--- config.mk ---
export PLATFORM = ihp-sg13g2
export DESIGN_NAME = mips_mc_controller_flat
export DESIGN_NICKNAME = d
export VERILOG_FILES = /design/src/rtl/mips_mc_controller_pkg.sv /design/src/rtl/mips_mc_controller_if.sv /design/src/rtl/mips_alu_dec.sv /design/src/rtl/mips_mc_controller.sv /design/src/flat_wrapper.sv
export SDC_FILE = /design/constraint.sdc
export NUM_CORES = 1
export LEC_CHECK = 0
export BUFFER_PORTS_ARGS = -buffer_cell sg13g2_buf_4
export CAP_MARGIN = 40
export CORE_AREA = 25 25 88 91
export CTS_BUF_LIST = sg13g2_buf_4
export DETAILED_ROUTE_END_ITERATION = 8
export DIE_AREA = 0 0 113 116
export GPL_TIMING_DRIVEN = 1
export SYNTH_ARGS = -nofsm -noshare
export SYNTH_HDL_FRONTEND = slang
export SYNTH_SLANG_ARGS = --single-unit
export TNS_END_PERCENT = 30
--- constraint.sdc ---
create_clock -name clk -period 1 [get_ports clk]
set_input_delay 0.15 -clock clk [delete_from_list [all_inputs] [get_ports clk]]
set_output_delay 0.15 -clock clk [all_outputs]
set_load 0.01 [all_outputs]
--- src/rtl/mips_mc_controller_pkg.sv ---
// Shared definitions for the multi-cycle MIPS control unit: field widths,
// opcode/function constants, ALU operation codes and the FSM state encoding.
package mips_mc_controller_pkg;

    localparam int OPC_WIDTH  = 6;
    localparam int FUNC_WIDTH = 6;
    localparam int ST_WIDTH   = 4;

    // Opcodes (IR[31:26])
    localparam logic [OPC_WIDTH-1:0] OPC_RT   = 6'b000000;
    localparam logic [OPC_WIDTH-1:0] OPC_LW   = 6'b100011;
    localparam logic [OPC_WIDTH-1:0] OPC_SW   = 6'b101011;
    localparam logic [OPC_WIDTH-1:0] OPC_BEQ  = 6'b000100;
    localparam logic [OPC_WIDTH-1:0] OPC_ADDI = 6'b001000;
    localparam logic [OPC_WIDTH-1:0] OPC_SLTI = 6'b001010;
    localparam logic [OPC_WIDTH-1:0] OPC_J    = 6'b000010;
    localparam logic [OPC_WIDTH-1:0] OPC_JAL  = 6'b000011;

    // Function field codes (IR[5:0]) for R-type
    localparam logic [FUNC_WIDTH-1:0] F_ADD = 6'b100000;
    localparam logic [FUNC_WIDTH-1:0] F_SUB = 6'b100010;
    localparam logic [FUNC_WIDTH-1:0] F_AND = 6'b100100;
    localparam logic [FUNC_WIDTH-1:0] F_OR  = 6'b100101;
    localparam logic [FUNC_WIDTH-1:0] F_SLT = 6'b101010;
    localparam logic [FUNC_WIDTH-1:0] F_JR  = 6'b001000;

    // ALU operation codes
    localparam logic [2:0] ALU_ADD = 3'b010;
    localparam logic [2:0] ALU_SUB = 3'b110;
    localparam logic [2:0] ALU_AND = 3'b000;
    localparam logic [2:0] ALU_OR  = 3'b001;
    localparam logic [2:0] ALU_SLT = 3'b111;

    typedef enum logic [ST_WIDTH-1:0] {
        IF      = 4'd0,
        ID      = 4'd1,
        EX_R    = 4'd2,
        WB_R    = 4'd3,
        EX_I    = 4'd4,
        WB_I    = 4'd5,
        MEM_ADR = 4'd6,
        MEM_RD  = 4'd7,
        WB_LW   = 4'd8,
        MEM_WR  = 4'd9,
        BR      = 4'd10,
        JMP     = 4'd11,
        JAL     = 4'd12,
        JR      = 4'd13
    } state_t;

endpackage

--- src/rtl/mips_mc_controller_if.sv ---
// Control bus between the multi-cycle controller and the shared datapath.
//   master (controller): takes opc/func/zero, drives every enable/select
//                        plus the debug state.
//   slave  (datapath)  : the mirror image.
interface mips_mc_controller_if;
    import mips_mc_controller_pkg::*;

    logic [OPC_WIDTH-1:0]  opc;
    logic [FUNC_WIDTH-1:0] func;
    logic                  zero;
    logic                  pc_ld;
    logic                  i_or_d;
    logic                  mem_read;
    logic                  mem_write;
    logic                  ir_write;
    logic [1:0]            reg_dst;
    logic [1:0]            mem_to_reg;
    logic                  reg_write;
    logic                  alu_src_a;
    logic [1:0]            alu_src_b;
    logic [2:0]            alu_control;
    logic [1:0]            pc_src;
    logic [ST_WIDTH-1:0]   state;

    modport master (
        input  opc, func, zero,
        output pc_ld, i_or_d, mem_read, mem_write, ir_write, reg_dst,
               mem_to_reg, reg_write, alu_src_a, alu_src_b, alu_control,
               pc_src, state
    );

    modport slave (
        output opc, func, zero,
        input  pc_ld, i_or_d, mem_read, mem_write, ir_write, reg_dst,
               mem_to_reg, reg_write, alu_src_a, alu_src_b, alu_control,
               pc_src, state
    );

endinterface

--- src/rtl/mips_alu_dec.sv ---
// R-type ALU decoder: maps the function field to the ALU operation code.
//   func        in  function field IR[5:0]
//   alu_control out ALU operation; unknown functions fall back to add
module mips_alu_dec
    import mips_mc_controller_pkg::*;
(
    input  logic [FUNC_WIDTH-1:0] func,
    output logic [2:0]            alu_control
);

    always_comb begin
        alu_control = ALU_ADD;
        case (func)
            F_ADD:   alu_control = ALU_ADD;
            F_SUB:   alu_control = ALU_SUB;
            F_AND:   alu_control = ALU_AND;
            F_OR:    alu_control = ALU_OR;
            F_SLT:   alu_control = ALU_SLT;
            default: alu_control = ALU_ADD;
        endcase
    end

endmodule

--- src/rtl/mips_mc_controller.sv ---
// Multi-cycle MIPS control unit. One FSM state per clock sequences the
// shared datapath through fetch, decode, execute, memory and write-back.
//   clk  in  system clock, rising edge
//   rst  in  synchronous active-high reset (returns to IF)
//   bus  master side of the controller/datapath bus: opc, func, zero in;
//        all register enables, mux selects, ALU op and debug state out
module mips_mc_controller
    import mips_mc_controller_pkg::*;
#(
    parameter int OPC_W  = 6,
    parameter int FUNC_W = 6,
    parameter int ST_W   = 4
) (
    input  logic                   clk,
    input  logic                   rst,
    mips_mc_controller_if.master   bus
);

    state_t            state_q;
    state_t            state_d;
    logic [OPC_W-1:0]  opc;
    logic [FUNC_W-1:0] func;
    logic [ST_W-1:0]   state_bits;
    logic [2:0]        alu_r;

    logic       pc_write;
    logic       pc_write_cond;
    logic       i_or_d;
    logic       mem_read;
    logic       mem_write;
    logic       ir_write;
    logic [1:0] reg_dst;
    logic [1:0] mem_to_reg;
    logic       reg_write;
    logic       alu_src_a;
    logic [1:0] alu_src_b;
    logic [2:0] alu_control;
    logic [1:0] pc_src;

    assign opc  = bus.opc;
    assign func = bus.func;

    mips_alu_dec u_alu_dec (
        .func        (func),
        .alu_control (alu_r)
    );

    always_ff @(posedge clk) begin
        if (rst) state_q <= IF;
        else     state_q <= state_d;
    end

    always_comb begin
        state_d       = IF;
        pc_write      = 1'b0;
        pc_write_cond = 1'b0;
        i_or_d        = 1'b0;
        mem_read      = 1'b0;
        mem_write     = 1'b0;
        ir_write      = 1'b0;
        reg_dst       = 2'b00;
        mem_to_reg    = 2'b00;
        reg_write     = 1'b0;
        alu_src_a     = 1'b0;
        alu_src_b     = 2'b00;
        alu_control   = ALU_AND;
        pc_src        = 2'b00;
        case (state_q)
            IF: begin
                mem_read    = 1'b1;
                ir_write    = 1'b1;
                alu_src_b   = 2'b01;
                alu_control = ALU_ADD;
                pc_write    = 1'b1;
                state_d     = ID;
            end
            ID: begin
                // Speculative branch target (PC+4 + imm<<2) lands in ALUOut.
                alu_src_b   = 2'b11;
                alu_control = ALU_ADD;
                case (opc)
                    OPC_RT:           state_d = (func == F_JR) ? JR : EX_R;
                    OPC_LW, OPC_SW:   state_d = MEM_ADR;
                    OPC_ADDI, OPC_SLTI: state_d = EX_I;
                    OPC_BEQ:          state_d = BR;
                    OPC_J:            state_d = JMP;
                    OPC_JAL:          state_d = JAL;
                    default:          state_d = IF;
                endcase
            end
            EX_R: begin
                alu_src_a   = 1'b1;
                alu_src_b   = 2'b00;
                alu_control = alu_r;
                state_d     = WB_R;
            end
            WB_R: begin
                reg_dst   = 2'b01;
                reg_write = 1'b1;
                state_d   = IF;
            end
            EX_I: begin
                alu_src_a   = 1'b1;
                alu_src_b   = 2'b10;
                alu_control = (opc == OPC_SLTI) ? ALU_SLT : ALU_ADD;
                state_d     = WB_I;
            end
            WB_I: begin
                reg_write = 1'b1;
                state_d   = IF;
            end
            MEM_ADR: begin
                alu_src_a   = 1'b1;
                alu_src_b   = 2'b10;
                alu_control = ALU_ADD;
                state_d     = (opc == OPC_LW) ? MEM_RD : MEM_WR;
            end
            MEM_RD: begin
                i_or_d   = 1'b1;
                mem_read = 1'b1;
                state_d  = WB_LW;
            end
            WB_LW: begin
                mem_to_reg = 2'b01;
                reg_write  = 1'b1;
                state_d    = IF;
            end
            MEM_WR: begin
                i_or_d    = 1'b1;
                mem_write = 1'b1;
                state_d   = IF;
            end
            BR: begin
                alu_src_a     = 1'b1;
                alu_src_b     = 2'b00;
                alu_control   = ALU_SUB;
                pc_write_cond = 1'b1;
                pc_src        = 2'b01;
                state_d       = IF;
            end
            JMP: begin
                pc_src   = 2'b10;
                pc_write = 1'b1;
                state_d  = IF;
            end
            JAL: begin
                // Old PC (already PC+4) is written to r31 on the same edge
                // that loads the jump target.
                pc_src     = 2'b10;
                pc_write   = 1'b1;
                reg_dst    = 2'b10;
                mem_to_reg = 2'b10;
                reg_write  = 1'b1;
                state_d    = IF;
            end
            JR: begin
                pc_src   = 2'b11;
                pc_write = 1'b1;
                state_d  = IF;
            end
            default: state_d = IF;
        endcase
    end

    // Architectural write enables are suppressed while rst is high so a reset
    // arriving mid-instruction cannot commit a register, memory or PC write.
    assign bus.pc_ld       = ~rst & (pc_write | (pc_write_cond & bus.zero));
    assign bus.mem_write   = ~rst & mem_write;
    assign bus.ir_write    = ~rst & ir_write;
    assign bus.reg_write   = ~rst & reg_write;
    assign bus.i_or_d      = i_or_d;
    assign bus.mem_read    = mem_read;
    assign bus.reg_dst     = reg_dst;
    assign bus.mem_to_reg  = mem_to_reg;
    assign bus.alu_src_a   = alu_src_a;
    assign bus.alu_src_b   = alu_src_b;
    assign bus.alu_control = alu_control;
    assign bus.pc_src      = pc_src;

    assign state_bits = state_q;
    assign bus.state  = state_bits;

endmodule

--- src/flat_wrapper.sv ---
// flat-port wrapper written by rule: the top's interface ports become plain ports
module mips_mc_controller_flat import mips_mc_controller_pkg::*;
#(
    parameter int OPC_W  = 6,
    parameter int FUNC_W = 6,
    parameter int ST_W   = 4
)
  (clk, rst, bus_opc, bus_func, bus_zero, bus_pc_ld, bus_i_or_d, bus_mem_read, bus_mem_write, bus_ir_write, bus_reg_dst, bus_mem_to_reg, bus_reg_write, bus_alu_src_a, bus_alu_src_b, bus_alu_control, bus_pc_src, bus_state);
  mips_mc_controller_if bus_i ();
  input  logic clk;
  input  logic rst;
  input wire logic [$bits(bus_i.opc)-1:0] bus_opc;
  input wire logic [$bits(bus_i.func)-1:0] bus_func;
  input wire logic [$bits(bus_i.zero)-1:0] bus_zero;
  output wire logic [$bits(bus_i.pc_ld)-1:0] bus_pc_ld;
  output wire logic [$bits(bus_i.i_or_d)-1:0] bus_i_or_d;
  output wire logic [$bits(bus_i.mem_read)-1:0] bus_mem_read;
  output wire logic [$bits(bus_i.mem_write)-1:0] bus_mem_write;
  output wire logic [$bits(bus_i.ir_write)-1:0] bus_ir_write;
  output wire logic [$bits(bus_i.reg_dst)-1:0] bus_reg_dst;
  output wire logic [$bits(bus_i.mem_to_reg)-1:0] bus_mem_to_reg;
  output wire logic [$bits(bus_i.reg_write)-1:0] bus_reg_write;
  output wire logic [$bits(bus_i.alu_src_a)-1:0] bus_alu_src_a;
  output wire logic [$bits(bus_i.alu_src_b)-1:0] bus_alu_src_b;
  output wire logic [$bits(bus_i.alu_control)-1:0] bus_alu_control;
  output wire logic [$bits(bus_i.pc_src)-1:0] bus_pc_src;
  output wire logic [$bits(bus_i.state)-1:0] bus_state;
  assign bus_i.opc = bus_opc;
  assign bus_i.func = bus_func;
  assign bus_i.zero = bus_zero;
  assign bus_pc_ld = bus_i.pc_ld;
  assign bus_i_or_d = bus_i.i_or_d;
  assign bus_mem_read = bus_i.mem_read;
  assign bus_mem_write = bus_i.mem_write;
  assign bus_ir_write = bus_i.ir_write;
  assign bus_reg_dst = bus_i.reg_dst;
  assign bus_mem_to_reg = bus_i.mem_to_reg;
  assign bus_reg_write = bus_i.reg_write;
  assign bus_alu_src_a = bus_i.alu_src_a;
  assign bus_alu_src_b = bus_i.alu_src_b;
  assign bus_alu_control = bus_i.alu_control;
  assign bus_pc_src = bus_i.pc_src;
  assign bus_state = bus_i.state;
  mips_mc_controller #(.OPC_W(OPC_W), .FUNC_W(FUNC_W), .ST_W(ST_W)) u_core (.clk(clk), .rst(rst), .bus(bus_i));
endmodule
After elaboration in Yosys (flattened, before gate mapping)
Cells that the tools add are included.
{"block": "word_totals", "regBits": 4, "inputBits": 15}
{"block": "classes", "mux": 19, "n_reduce_logical": 12, "eq_ne": 25, "n_bitwise": 7}
{"operator": "4-bit one-hot mux with 6 select lines", "n": 2}
{"operator": "6-bit equality test (second input constant)", "n": 6}
{"operator": "4-bit equality test (second input constant)", "n": 6}
{"operator": "3-bit one-hot mux with 4 select lines", "n": 2}
{"operator": "6-bit by 4-bit equality test with 1-bit output (second input constant)", "n": 3}
{"operator": "4-bit by 3-bit equality test with 1-bit output (second input constant)", "n": 4}
{"operator": "6-bit by 2-bit equality test with 1-bit output (second input constant)", "n": 2}
{"operator": "2-bit one-hot mux with 3 select lines", "n": 2}
{"operator": "2-bit OR reduction", "n": 6}
{"operator": "4-bit OR reduction", "n": 3}
{"operator": "4-bit by 2-bit equality test with 1-bit output (second input constant)", "n": 2}
{"operator": "1-bit 2-to-1 mux", "n": 8}
{"operator": "4-bit 2-to-1 mux", "n": 2}
{"operator": "2-bit one-hot mux with 2 select lines", "n": 2}
{"operator": "6-bit by 3-bit equality test with 1-bit output (second input constant)", "n": 1}
{"operator": "6-bit logical NOT", "n": 1}
{"operator": "1-bit bitwise AND", "n": 5}
{"operator": "4-bit by 1-bit equality test with 1-bit output (second input constant)", "n": 1}
{"operator": "4-bit logical NOT", "n": 1}
{"operator": "3-bit 2-to-1 mux", "n": 1}
{"operator": "3-bit OR reduction", "n": 1}
{"operator": "1-bit NOT", "n": 1}
{"operator": "1-bit bitwise OR", "n": 1}

Logic depth before layout (Yosys ltp)
{"block": "logic_depth", "word_depth": 5, "mapped_depth": 5}

By module
A second synthesis with hierarchy kept.
{"block": "hier_totals", "hier_cells": 116, "hier_area_um2": 1300.8}
{"mod": "mips_mc_controller", "instances": 1, "seq_area_each_um2": 196.0, "area_each_um2": 1213.8, "cells_per_inst": 107}
{"mod": "mips_alu_dec", "instances": 1, "seq_area_each_um2": 0.0, "area_each_um2": 87.1, "cells_per_inst": 9}

Worst setup path before layout
OpenSTA, ideal clock, no wires.
{"block": "synth_timing", "path_kind": "flip-flop to output port", "from": "register u_core.state_q[3], in the netlist u_core.bus.state[3]", "to": "output bus_reg_dst[1]", "stages_incl_launch_ff": 6, "t_arrival_ns": 0.834, "path_buffers": 3, "slack_ns": 0.016, "cell_sequence": "dfrbpq_1 buf_4 buf_1 nand2_1 nor3_1 buf_1"}
{"block": "synth_via", "elab_chain_len": 2, "elab_cells_between_ends": 3, "cone_classes": "eq/ne (2); mux (1)"}
{"element": "start: declaration", "line_no": "mips_mc_controller.sv:19", "source": "state_t state_q;"}
{"element": "start signal: assignment", "line_no": "mips_mc_controller.sv:50", "source": "else state_q <= state_d;"}
{"element": "4-bit equality test / 4-bit by 2-bit equality test with 1-bit output (equally long branches)", "line_no": "mips_mc_controller.sv:68", "source": "case (state_q)"}
{"element": "2-bit one-hot mux with 2 select lines (*)", "line_no": "mips_mc_controller.sv:68"}
{"element": "end: declaration", "line_no": "flat_wrapper.sv:20", "source": "output wire logic [$bits(bus_i.reg_dst)-1:0] bus_reg_dst;"}
Every way passes the cells marked *; elsewhere a longest branch is shown, timed or not.

Worst setup path after layout
{"block": "layout_timing", "from": "register u_core.state_q[1], in the netlist u_core.bus.state[1]", "to": "output bus_pc_src[0]"}
{"block": "layout_via", "elab_chain_len": 3, "elab_cells_between_ends": 6, "cone_classes": "eq/ne (4); mux (1); reduce/logical (1)"}
{"element": "4-bit equality test", "line_no": "mips_mc_controller.sv:68"}
{"element": "2-bit OR reduction (no source line)"}
{"element": "2-bit one-hot mux with 3 select lines (*)", "line_no": "mips_mc_controller.sv:68"}
{"element": "end: declaration", "line_no": "flat_wrapper.sv:26", "source": "output wire logic [$bits(bus_i.pc_src)-1:0] bus_pc_src;"}
Marks and branches as above.

==> impl_metrics.yaml <==
place:
  numPortBuffers: 36
  gp_congestion: 0.521
  placed_area_mm2: 0.00188
  hpwl_um: 3510
floorplanning:
  rows: 17
  start_util_pct: 32.9
  die_x_um: 113
  dieArea_mm2: 0.0131
  io-pin-count: 37
  fp.dieH_um: 116
  coreArea_mm2: 0.00401
  nWellTaps: 0
sta:
  relSlewSlack_pct: 91.3
  fin_tns_setup_ns: -0.414
  period_minus_slack_ns: 1.08
  slew_viol_final: 0
  setup_ws_ns: -0.0768
  hold_violations: 0
  min_period_over_period_pct: 108
  rsz0062_at_grt: "true"
  final-setup-viol-count: 9
  worst_pin_slew_ns: 0.219
  fmax_mhz: 929
  drv_fanout: 0
  fin_skew_ns: 0.00233
drt:
  drt_drc_violations_left: 0
  first_iter_violations: 65
  viasPerCell: 5.69
  routed_wl_um: 4390
  ant_nets: 0
  dr.pass1.iters: 4
  wl_per_cell_um: 24.0
  vias: 1042
critical_path:
  crit_fanout: 7
  cp.required_ns: 0.85
  worstSetupStartpointType: "flip-flop"
  cp.arrival_ns: 0.93
  endpoint_kind: "primary output"
  crit_type: "reg -> out"
clock_network:
  clockBufferDepth: 2
  numCtsBuffers: 3
  cts_sinks: 4
  htreeDepth: 1
  cts_tree: "built"
  clk_latency_ns: 0.16
  clk_pin_slew_ns: 0.03
  cts_root_buf: "buf_4"
  postCtsHoldBufs: 0
logic_synthesis:
  synth_cells: 125
  synth.most_common_cell: "nor2_1"
  syn_area_mm2: 0.00132
  synth_common_cells: "nor2_1 (21), o21ai_1 (15), a21oi_1 (11)"
  synth_ff_type: "dfrbpq_1"
  synthDominantCellAreaShare_pct: 14.9
  postSynthAreaPerCell_um2: 10.5
  synth_cell_type_count: 27
  synth_area_leaders: "dfrbpq_1 (15%), nor2_1 (12%), o21ai_1 (10%)"
  synth_seq_cells: 4
  yosysWarnings: 1
  seq_area_frac_synth_pct: 14.9
  synth_top_area_cell: "dfrbpq_1"
pwr:
  p_comb_share_pct: 33.5
  internal_power_uw: 430
  ir_drop_uv: 1440
  p_per_area_mw_per_mm2: 264
  power.switching_uw: 151
  switching_share_pct: 25.9
  clkPwrFrac_pct: 26.7
  p_leak_nw: 131
  seqPwrFrac_pct: 39.8
grt:
  grt_pass1_wl_um: 6940
  grt_max_degree: 9
  grtUsageTotal_pct: 4.59
  grt_overflow: 0
  grt_pass1_vias: 1103
  antenna_found_initial: 0
finish:
  antenna_cells: 0
  fillers: 244
  largest_register_ff_count: 4
  drive_above_1_share_pct: 43.2
  syn_to_final_growth_pct: 66.8
  fin_area_mm2: 0.00220
  fin_nets: 200
  fin_util_pct: 54.8
run:
  drv_cap: 0
min_path:
  min_path_type: "in -> reg"
status:
  violations: "setup timing"
  run_status: "complete, but fails checks"
==> power groups by stage <==
stage	logic (mW)	registers [mW]	clock network, mW
2_1_floorplan	0.0838	0.227	0
3_3_place_gp	0.166	0.230	0
3_5_place_dp	0.168	0.231	0
4_1_cts	0.185	0.231	0.155
5_1_grt	0.211	0.232	0.164
6_report	0.194	0.231	0.155
==> cell families after synthesis <==
group,share of synthesized area [%]
DFF,14.9
and+or+nand+nor,54.0
buffers and inverters,10.7
AOI/OAI and AO/OA,18.7
other,0.551
xor gates and xnor gates,1.10
==> worst max-delay path: stages (launching register included) <==
cell	delay, ns
dfrbpq_2	0.23
buf_1	0.09
nor2b_2	0.12
and2_1	0.11
a21oi_1	0.04
nor2b_1	0.07
buf_4	0.11
==> per-layer routing <==
metal   wire (µm)  GRT usage [%]  vias up  share of wire [%]
Metal2       2540           11.7      484                 58
Metal3       1820           7.08       10                 41
Metal1          -              -      548                  -
Metal4         34              0        0               0.77
Metal5          0              0        -                  0
==> path summary, 6_finish.rpt <==
kind                                   from  slack [ns]                             end  cells past startpoint
max          u_core.bus.state[1]$_SDFF_PP0_       -0.08                   bus_pc_src[0]                      6
min                              bus_opc[4]        0.23  u_core.bus.state[1]$_SDFF_PP0_                      4
max reg2reg  u_core.bus.state[1]$_SDFF_PP0_        0.06  u_core.bus.state[2]$_SDFF_PP0_                      5
min reg2reg  u_core.bus.state[0]$_SDFF_PP0_        0.42  u_core.bus.state[0]$_SDFF_PP0_                      3
==> final cells by class <==
cell class	instances	area [µm²]	area share, %
clock buffer	3	43.5	1.98
multi-input combinational	105	1070	48.6
sequential	4	203	9.25
timing repair buffer	62	820	37.3
inverter	5	32.7	1.49
tie	4	29.0	1.32
==> placed cells by master (no fill, tap or decap), drive strengths merged <==
cell type / count
tiehi: 4
nand4: 4
nor3: 7
nand3: 3
nand2: 7
buf: 65
a22oi: 1
nor2: 21
or2: 4
or3: 2
a21oi: 11
inv: 5
dfrbpq: 4
nand2b: 7
nor4: 8
xnor2: 1
o21ai: 15
and2: 4
nor2b: 6
or4: 2
and3: 1
nand3b: 1
==> through the flow <==
step | power, mW | setup WS [ns] | hold WS (ns) | instances
after floorplan | 0.311 | 0.0156 | 0.279 | 128
after global placement | 0.396 | 0.0345 | 0.383 | 171
after detailed placement | 0.399 | 0.0328 | 0.384 | 171
after CTS | 0.571 | -0.0454 | 0.225 | 180
after global routing | 0.607 | -0.147 | 0.263 | 183
final | 0.580 | -0.0768 | 0.228 | 183
==> repair_timing <==
| item | 4_1_cts | 5_1_grt |
|---|---|---|
| endpoints found under the setup margin | 16 | 18 |
| hold endpoints to repair | 0 | 0 |
| gates resized for setup | 28 | 17 |
| setup buffers | 6 | 4 |
| pin swaps | 5 | 7 |
Note: power is estimated with default switching activity, not from simulation.
